--- src/rtl/uart_rx_frame_ctrl.sv ---
// Frame controller behind the UART byte receiver: assembles sync/cmd/pay_hi/pay_lo/checksum
// frames, validates them and publishes the decoded command with one-cycle valid/error strobes.
module uart_rx_frame_ctrl #(
    parameter logic [7:0] c_SYNC_BYTE      = 8'hA5,
    parameter int         c_TIMEOUT_CYCLES = 21700
) (
    input  logic        i_CLK,
    input  logic        i_RESET_n,
    input  logic        i_RX_DATA_VALID,
    input  logic [7:0]  i_DATA_RX,
    output logic        o_FRAME_VALID,
    output logic [7:0]  o_CMD,
    output logic [15:0] o_PAYLOAD,
    output logic        o_FRAME_ERR,
    output logic [7:0]  o_ERR_COUNT,
    output logic        o_BUSY,
    output logic [2:0]  o_STATE_DBG
);

    // Handshake: i_DATA_RX is consumed exactly on cycles where i_RX_DATA_VALID is high;
    // there is no backpressure, so every strobe is accepted.

    typedef enum logic [2:0] {
        s_IDLE   = 3'd0,
        s_CMD    = 3'd1,
        s_PAY_HI = 3'd2,
        s_PAY_LO = 3'd3,
        s_CHECK  = 3'd4
    } state_t;

    localparam logic [15:0] c_TMO_LAST = 16'(c_TIMEOUT_CYCLES - 1);

    state_t      state_q,       state_d;
    logic [7:0]  cmd_sh_q,      cmd_sh_d;
    logic [7:0]  pay_hi_q,      pay_hi_d;
    logic [7:0]  pay_lo_q,      pay_lo_d;
    logic [15:0] tmo_q,         tmo_d;
    logic [7:0]  cmd_q,         cmd_d;
    logic [15:0] payload_q,     payload_d;
    logic        frame_valid_q, frame_valid_d;
    logic        frame_err_q,   frame_err_d;
    logic [7:0]  err_cnt_q,     err_cnt_d;

    always_ff @(posedge i_CLK or negedge i_RESET_n) begin
        if (!i_RESET_n) begin
            state_q       <= s_IDLE;
            cmd_sh_q      <= 8'h00;
            pay_hi_q      <= 8'h00;
            pay_lo_q      <= 8'h00;
            tmo_q         <= 16'h0000;
            cmd_q         <= 8'h00;
            payload_q     <= 16'h0000;
            frame_valid_q <= 1'b0;
            frame_err_q   <= 1'b0;
            err_cnt_q     <= 8'h00;
        end else begin
            state_q       <= state_d;
            cmd_sh_q      <= cmd_sh_d;
            pay_hi_q      <= pay_hi_d;
            pay_lo_q      <= pay_lo_d;
            tmo_q         <= tmo_d;
            cmd_q         <= cmd_d;
            payload_q     <= payload_d;
            frame_valid_q <= frame_valid_d;
            frame_err_q   <= frame_err_d;
            err_cnt_q     <= err_cnt_d;
        end
    end

    always_comb begin
        state_d       = state_q;
        cmd_sh_d      = cmd_sh_q;
        pay_hi_d      = pay_hi_q;
        pay_lo_d      = pay_lo_q;
        tmo_d         = tmo_q;
        cmd_d         = cmd_q;
        payload_d     = payload_q;
        frame_valid_d = 1'b0;
        frame_err_d   = 1'b0;
        err_cnt_d     = err_cnt_q;

        if (i_RX_DATA_VALID) begin
            // A strobe always beats a coincident timeout expiry.
            tmo_d = 16'h0000;
            case (state_q)
                s_IDLE: begin
                    if (i_DATA_RX == c_SYNC_BYTE) state_d = s_CMD;
                end
                s_CMD: begin
                    cmd_sh_d = i_DATA_RX;
                    state_d  = s_PAY_HI;
                end
                s_PAY_HI: begin
                    pay_hi_d = i_DATA_RX;
                    state_d  = s_PAY_LO;
                end
                s_PAY_LO: begin
                    pay_lo_d = i_DATA_RX;
                    state_d  = s_CHECK;
                end
                s_CHECK: begin
                    if ((cmd_sh_q ^ pay_hi_q ^ pay_lo_q) == i_DATA_RX) begin
                        cmd_d         = cmd_sh_q;
                        payload_d     = {pay_hi_q, pay_lo_q};
                        frame_valid_d = 1'b1;
                    end else begin
                        frame_err_d = 1'b1;
                    end
                    state_d = s_IDLE;
                end
                default: state_d = s_IDLE;
            endcase
        end else if (state_q == s_IDLE) begin
            tmo_d = 16'h0000;
        end else if (tmo_q == c_TMO_LAST) begin
            frame_err_d = 1'b1;
            state_d     = s_IDLE;
            tmo_d       = 16'h0000;
        end else begin
            tmo_d = tmo_q + 16'h0001;
        end

        if (frame_err_d && (err_cnt_q != 8'hFF)) err_cnt_d = err_cnt_q + 8'h01;
    end

    assign o_FRAME_VALID = frame_valid_q;
    assign o_CMD         = cmd_q;
    assign o_PAYLOAD     = payload_q;
    assign o_FRAME_ERR   = frame_err_q;
    assign o_ERR_COUNT   = err_cnt_q;
    assign o_BUSY        = (state_q != s_IDLE);
    assign o_STATE_DBG   = state_q;

endmodule
--- config.mk ---
export PLATFORM = ihp-sg13g2
export DESIGN_NAME = uart_rx_frame_ctrl
export DESIGN_NICKNAME = d
export VERILOG_FILES = /design/src/rtl/uart_rx_frame_ctrl.sv
export SDC_FILE = /design/constraint.sdc
export NUM_CORES = 1
export LEC_CHECK = 0
export ABC_AREA = 1
export ABC_CLOCK_PERIOD_IN_PS = 2700
export BUFFER_PORTS_ARGS = -buffer_cell sg13g2_buf_2
export CORE_MARGIN = 24
export CORE_UTILIZATION = 52
export CTS_CLUSTER_SIZE = 8
export DETAILED_ROUTE_END_ITERATION = 16
export GPL_TIMING_DRIVEN = 0
export PLACE_DENSITY = 0.74
export SYNTH_ARGS = -nofsm -noshare
export SYNTH_HDL_FRONTEND = slang
export SYNTH_SLANG_ARGS = --single-unit
--- constraint.sdc ---
create_clock -name i_CLK -period 2.7 [get_ports i_CLK]
set_clock_uncertainty 0.15 [all_clocks]
set_input_delay 0.54 -clock i_CLK [delete_from_list [all_inputs] [get_ports i_CLK]]
set_output_delay 0.54 -clock i_CLK [all_outputs]
set_load 0.02 [all_outputs]
Word level (Yosys, flattened, before mapping):

Cells that the tools add are included.

* $add $sub $neg: 2
* equal/unequal tests: 10
* multiplexer cells: 16
* bitwise logic cells: 2
* reductions and logical operators: 9

Operator list (count)
* $mux W16: 3
* $add A16 B1 Y16 const B: 1
* $eq A16 B15 Y1 const B: 1
* $xor A8 B8 Y8: 2
* $mux W3: 4
* $pmux W3 S4: 1
* $add A8 B1 Y8 const B: 1
* $eq A8 B8 Y1: 1
* $eq A8 B8 Y1 const B: 1
* $mux W1: 8
* $ne A8 B8 Y1 const B: 1
* $eq A3 B2 Y1 const B: 2
* $reduce_and A2 Y1: 3
* $reduce_and A3 Y1: 2
* $ne A2 B2 Y1 const B: 2
* $eq A3 B1 Y1 const B: 1
* $eq A3 B3 Y1 const B: 1
* $logic_not A3 Y1: 1
* $reduce_bool A3 Y1: 1
* $reduce_bool A2 Y1: 1
* $logic_and A1 B1 Y1: 1

* register bits: 77
* input port bits: 11
* logic and storage cells: 49

Longest topological paths before layout:

Gate-level depths: netlist of run 1.

* depth after elaboration: 7
* depth in mapped cells: 11

Least setup slack after synthesis of run 1:

No wires, ideal clock.

* kind: input port to flip-flop
* start: in i_DATA_RX[7]
* end: reg cmd_q[4] (netlist: o_CMD[4])
* setup time: 119 ps
* arrival: 1452 ps
* required time: 2431 ps
* setup slack: 980 ps
* cell stages on the path: 7
* buffers on the path: 1
* cells stage by stage: xnor2_1 -> xnor2_1 -> nand4_1 -> nor2_1 -> nand2_1 -> buf_2 -> mux2_1

* cells in the longest elaborated chain, start to end: 2

RTL lines
* start, declared: RTL line 10 `input logic [7:0] i_DATA_RX,`
* $eq A8 B8 Y1: RTL line 102 `if ((cmd_sh_q ^ pay_hi_q ^ pay_lo_q) == i_DATA_RX) begin`
* $reduce_and A3 Y1 (no source line)
* end signal, assigned: RTL line 62 `cmd_q <= cmd_d;`
* end, declared: RTL line 38 `logic [7:0] cmd_q, cmd_d;`

Every way passes these cells.
A chain may end at the register's enable or synchronous reset.

Worst setup path in the final report of run 1:

* start: in i_DATA_RX[5]
* end: reg payload_q[8] (netlist: o_PAYLOAD[8])

* cells in the longest elaborated chain, start to end: 2

RTL lines
* $eq A8 B8 Y1: RTL line 102
* $reduce_and A3 Y1 (no source line)
* end signal, assigned: RTL line 63 `payload_q <= payload_d;`
* end, declared: RTL line 39 `logic [15:0] payload_q, payload_d;`

Every way passes these cells.

==> results.yml, run 1 <==
route:
  vias: 2431
  viasPerCell: 5.91
  post-route-drc-count: 0
  wl_per_cell_um: 26.5
  drt_pass1_iterations: 4
  wl_mm: 10.9
  ant_nets: 0
  drtIter0Drc: 188
power:
  ir_worst_vdd_uv: 4640
  cellPowerDensity_mw_per_mm2: 457
  swShare_pct: 22.2
  combPwrFrac_pct: 16.8
  internal_power_mw: 2.55
  switchingPower_mw: 0.727
  power_frac_seq_pct: 60.7
  power_leakage_nw: 320
  p_clk_share_pct: 22.5
finish:
  layout-drive-gt1-share_pct: 18.5
  n_fill_cell: 558
  multi_input_area_sq_mm: 0.00219
  nets: 421
  seq_area_sq_mm: 0.00377
  syn2layout_area_growth_pct: 16.0
  final_area_sq_mm: 0.00717
  antenna-diode-count: 0
setup_path:
  path_class: "primary input to register"
  reg2reg_setup_slack_ps: 890
  cp_cell_sequence: "buf_2 > xnor2_1 > xnor2_1 > nand4_1 > nor2_1 > nand2_1 > buf_2 > buf_1 > mux2_1"
  critical_path.max_stage_delay_ps: 240
  arrival_ps: 1930
  crit_fanout: 8
  critPathLaunchType: "primary input"
  cp_data_required_time_ps: 2770
  cpMaxStageDelayCell: "nand2_1"
  critPathCaptureType: "register"
placed_design:
  io_buffers: 48
  place_congestion: 0.495
  dpl.hpwl_mm: 8.26
  dpl_cell_area_sq_mm: 0.00676
floorplan:
  die_area_sq_mm: 0.0247
  start_util_pct: 53.6
  coreArea_sq_mm: 0.0115
  num_rows: 28
  pin_count: 49
  chipWidth_um: 157
  die_y_um: 157
  n_tap_cell: 0
sta:
  hold_viol: 0
  fmax_mhz: 536
  min_period_ps: 1870
  rsz0062_at_grt: "no"
  finalSetupViolCount: 0
  fin_crit_sh_pct: 69.2
  setup_tns_ps: 0
  worst_slew_pin_slew_ps: 276
  slew_viol_final: 0
  max_slew_margin_pct: 89.0
  holdWs_ps: 151
  drv_fanout: 1
global_route:
  grt_max_degree: 17
  grt_usage_pct: 6.47
  grt_pass1_vias: 2612
  grt_pass1_wl_mm: 17.5
  overflow: 0
  antenna_found_initial: 0
clock_tree:
  ctsHoldBuffers: 0
  numCtsBuffers: 17
  cts_sinks: 77
  cts_post_setup_buffers_inserted: 0
  cts_resized: 0
  htree_levels: 4
  clockBufferDepth: 2
  clk-insertion-delay-late_ps: 330
  cts_tree: "built"
  cts-root-buf: "buf_4"
  clk_pin_slew_ps: 30
logic_synthesis:
  synth-warning-count: 1
  synth_top_cell_by_area: "dfrbpq_1"
  syn_nets: 334
  synth_seq_cells: 77
  synth_area_leaders: "dfrbpq_1 (61%), mux2_1 (7.0%), xnor2_1 (6.6%)"
  syn_area_sq_mm: 0.00618
  synth.most_common_cell: "dfrbpq_1"
  synth_flop_cell: "dfrbpq_1"
  syn_area_per_cell_sq_um: 19.1
  synth_cells: 323
  yosysTopAreaCellShare_pct: 61.0
  synth.distinct_cells: 23
  ys_seq_area_share_pct: 61.0
  synth_commonest_cells: "dfrbpq_1 (77), nand2_1 (50), o21ai_1 (33)"
flow_run:
  drv_cap: 0
run_status:
  outcome: "finished with violations"
  violations: "max-fanout violations"
worst_hold_path:
  hp-class: "register to register"
-- area by class of cell --
class	instances	area share (%)
sequential	77	52.6
multi-input combinational	210	30.6
timing repair buffer	68	8.10
clock buffer	17	5.47
inverter	29	2.23
buffer	7	0.784
clock inverter	3	0.228
-- final timing paths --
| kind | cells past startpoint | endpoint | from |
|---|---|---|---|
| worst min register to register | 1 | o_ERR_COUNT[7] | o_ERR_COUNT[7] |
| max in group asynchronous | 4 | cmd_sh_q[1] | i_RESET_n |
| worst max register to register | 8 | o_PAYLOAD[8] | pay_hi_q[2] |
| worst max-delay path | 9 | o_PAYLOAD[8] | i_DATA_RX[5] |
| min in group asynchronous | 3 | pay_hi_q[4] | i_RESET_n |
| worst min-delay path | 1 | o_ERR_COUNT[7] | o_ERR_COUNT[7] |
-- power by group through the flow --
stage	combinational [mW]	sequential, mW	clock [mW]
2_1_floorplan	0.361	2.00	0
3_3_place_gp	0.523	2.00	0
3_5_place_dp	0.551	2.01	0
4_1_cts	0.557	1.99	0.749
5_1_grt	0.614	2.01	0.793
6_report	0.552	1.99	0.737
-- flip-flops by register name, indices dropped and copies added, names as in the netlist --
signal,cells
o_ERR_COUNT,8
o_PAYLOAD,16
o_FRAME_ERR,1
o_FRAME_VALID,1
o_STATE_DBG,3
pay_hi_q,8
pay_lo_q,8
cmd_sh_q,8
tmo_q,16
o_CMD,8
-- critical path: cells and delay by family --
family                    cells  cell delay [ps]
and+or+nand+nor               3              520
buffers and inverters         3              480
muxes                         1              190
xor gates and xnor gates      2              210
-- placed cells by master, fill, tap and decap left out --
master	synthesis	final
o21ai_1	33	33
mux2_1	24	24
nor3_2	3	3
nand4_1	5	5
inv_2	1	1
inv_1	28	31
nor4_1	1	1
xnor2_1	28	28
buf_1	4	24
buf_8	0	16
a22oi_1	1	1
nand2_2	3	3
nand2_1	50	50
nand2b_1	4	4
nor2_1	27	27
dfrbpq_1	77	77
nor2b_1	3	3
and2_1	1	1
nand3b_1	1	1
nor2b_2	1	1
xor2_1	2	2
nor3_1	15	15
buf_2	3	51
nand3_1	8	8
buf_4	0	1
-- metal layers --
metal	vias to the layer above	wire length, um	GRT usage [%]
Metal2	1088	5670	16.6
Metal5	-	0	0
Metal4	0	405	0
Metal1	1298	-	-
Metal3	45	4830	10.0
-- kinds of logic after synthesis --
family	after synthesis	share of synthesized area, %
AO/OA/AOI/OAI	34	5.02
multiplexers	24	7.04
buffers and inverters	36	3.49
flip-flops	77	61.0
XOR/XNOR	30	7.04
AND/OR/NAND/NOR	122	16.4
-- metrics by stage --
stage	total power [mW]	worst slack [ps]	instances	util, %
floorplan	2.36	980	323	-
global placement	2.52	678	371	57.4
detailed placement	2.56	472	391	58.6
CTS	3.30	825	411	62.2
global route	3.42	728	411	62.2
finish	3.28	833	411	62.2
Power figures use the tool's default switching activity.
==> inputs of run 2 (changes only) <==
- ABC_AREA: 1 -> 0
- ABC_CLOCK_PERIOD_IN_PS: 2700 -> 1800
- PLACE_DENSITY: 0.74 -> 0.73
- clock period: 2.7 -> 1.8 ns (I/O delays scaled with it)
==> run 2 against run 1 <==
The run still ends with max-fanout violations unresolved. Non-clock buffer count grew 1. Sequential share of layout area shrank 0.77 points. Critical path type is now register to register. Count of clock-buffer cells in the layout did not move. Design area is 1.5% higher. Via count fell by 8.8%. Combinational power rose by 22%. Clock power is 51% higher.
==> results.yml, run 2 <==
clock_tree:
  clk_pin_slew_ps: 30
  clk-insertion-delay-late_ps: 330
  cts_tree: "built"
  clockBufferDepth: 2
  numCtsBuffers: 17
  cts_sinks: 77
  htree_levels: 4
  ctsHoldBuffers: 0
  cts-root-buf: "buf_4"
global_route:
  antenna_found_initial: 0
  grt_usage_pct: 5.88
  overflow: 0
  grt_pass1_vias: 2415
  grt_pass1_wl_mm: 16.0
  grt_max_degree: 17
route:
  wl_per_cell_um: 27.2
  post-route-drc-count: 0
  drtIter0Drc: 101
  wl_mm: 10.1
  viasPerCell: 5.99
  metal4_length_um: 68
  drt_pass1_iterations: 4
  vias: 2218
  route.metal3.wl_mm: 4.52
  ant_nets: 0
  wl_metal2_mm: 5.50
setup_path:
  critPathCaptureType: "register"
  critical_path.max_stage_delay_ps: 280
  cp_data_required_time_ps: 1850
  r2r-end: "tmo_q[15]"
  cp_cell_sequence: "nand4_1 > nor4_2 > and4_2 > nand4_1 > xor2_1 > nor2_1"
  crit_top_cell: "nand4_1"
  reg2reg_setup_slack_ps: 130
  rr_worst_depth: 6
  path_class: "register to register"
  cpMaxStageDelayCell: "nand4_1"
  critPathLaunchType: "register"
  cp-startpoint: "tmo_q[2]"
  r2r_start: "tmo_q[2]"
  crit_fanout: 5
  arrival_ps: 1730
logic_synthesis:
  synth_area_leaders: "dfrbpq_1 (60%), mux2_1 (15%), xnor2_1 (5.6%)"
  synth_seq_cells: 77
  synth_top_cell_by_area: "dfrbpq_1"
  synth_cells: 282
  synth.distinct_cells: 27
  synth-warning-count: 1
  syn_area_per_cell_sq_um: 22.2
  synth_commonest_cells: "dfrbpq_1 (77), mux2_1 (51), xnor2_1 (24)"
  syn_nets: 293
  synth_flop_cell: "dfrbpq_1"
  yosysTopAreaCellShare_pct: 60.3
  synth.most_common_cell: "dfrbpq_1"
  syn_area_sq_mm: 0.00626
  ys_seq_area_share_pct: 60.3
sta:
  worst_slew_pin_slew_ps: 425
  hold_viol: 0
  setup_tns_ps: 0
  finalWorstSetupSlack_ps: 127
  finalSetupViolCount: 0
  rsz0062_at_grt: "no"
  drv_fanout: 1
  min_period_ps: 1670
  fin_crit_sh_pct: 92.9
  slew_viol_final: 0
  max_slew_margin_pct: 83.0
  fmax_mhz: 598
floorplan:
  chipWidth_um: 158
  pin_count: 49
  num_rows: 28
  start_util_pct: 54.0
  die_area_sq_mm: 0.0249
  coreArea_sq_mm: 0.0116
  die_y_um: 158
  n_tap_cell: 0
placed_design:
  dpl.hpwl_mm: 7.77
  place_congestion: 0.483
  dpl_cell_area_sq_mm: 0.00683
  place_inst: 349
  io_buffers: 48
  pre_cts_ws_ps: -298
finish:
  final_cell_count_no_fill: 370
  antenna-diode-count: 0
  syn2layout_area_growth_pct: 16.3
  final_common_cell: "dfrbpq_1"
  layout_common_cells: "dfrbpq_1 (77), buf_2 (52), mux2_1 (51), xnor2_1 (24), buf_1 (23)"
  utilization_pct: 62.8
  nets: 380
  layout-drive-gt1-share_pct: 20.3
  final_area_sq_mm: 0.00728
power:
  swShare_pct: 19.7
  cellPowerDensity_mw_per_mm2: 636
  power_frac_seq_pct: 61.6
  ir_worst_vdd_uv: 6100
  p_clk_share_pct: 23.9
  internal_power_mw: 3.72
  combPwrFrac_pct: 14.5
  power_leakage_nw: 315
  switchingPower_mw: 0.914
worst_hold_path:
  hp-class: "primary input to register"
  hold_end: "pay_lo_q[1]"
  hold_depth: 2
  min-delay-start: "i_DATA_RX[1]"
run_status:
  violations: "max-fanout violations"
  outcome: "finished with violations"
flow_run:
  drv_cap: 0
-- run 2: cell types whose count changed after synthesis, sizes merged, moves of 3 or more --
cell	change
nand2	-32
mux2	+27
o21ai	-26
inv	-17
nor3	-15
xor2	+12
nor2	-9
a21oi	+7
a21o	+5
nor4	+5
xnor2	-4
and3	+3
or2	+3
-- run 2: worst max-delay path: cells and delay by family, from the launching register on --
kind	cells	cell delay, ps
xor+xnor	1	130
flops	1	210
simple gates	5	1050
-- run 2: per-layer routing --
layer	up-vias	global-route usage [%]	part of all wire [%]
Metal2	1003	15.0	55
Metal3	17	9.15	45
Metal4	0	0	0.67
Metal1	1198	-	-
Metal5	-	0	0
-- run 2: layout make-up --
cell class              instances  area, sq um
clock buffers                  17          392
flip-flops and latches         77         3770
plain buffers                   8         61.7
fillers                       566         4310
multi-input cells             185         2380
clock inverters                 3         16.3
repair buffers                 68          591
inverters                      12         65.3
-- run 2: how the worst max path moves through the flow --
| stage | to | slack, ps | depth (start not counted) |
|---|---|---|---|
| finish | tmo_q[15] | 130 | 6 |
| global route | tmo_q[15] | 1 | 6 |
| CTS | o_PAYLOAD[8] | 1 | 8 |
| detailed placement | o_PAYLOAD[10] | -300 | 9 |
| global placement | o_PAYLOAD[6] | -170 | 8 |
| floorplan | o_PAYLOAD[10] | 230 | 7 |
-- run 2: through the flow --
step	total power, mW	hold slack (ps)
floorplan	3.31	117
global placement	3.49	135
detailed placement	3.52	136
CTS	4.64	76.1
global route	4.83	75.9
finish	4.63	87.8
-- run 2: kinds of logic (layout without fill, tap and decap cells) --
logic type      Yosys count  after routing  synth area share (%)
compound gates           20             20                  3.22
xor+xnor                 38             38                  8.82
buf+inv                  20            108                  2.03
flops                    77             77                  60.3
mux                      51             51                  14.8
simple gates             76             76                  10.8
-- run 2: power groups by stage --
stage                     Sequential (mW)  Clock [mW]  Combinational [mW]
final                                2.85        1.11               0.672
after global routing                 2.88        1.20               0.742
after CTS                            2.85        1.13               0.661
after detailed placement             2.88           0               0.641
after global placement               2.87           0               0.617
after floorplan                      2.85           0               0.461
-- run 2: repair_timing --
action,4_1_cts,5_1_grt
pin swaps,0,1
setup buffers,0,1
endpoints found under the setup margin,15,16
gates resized for setup,1,5
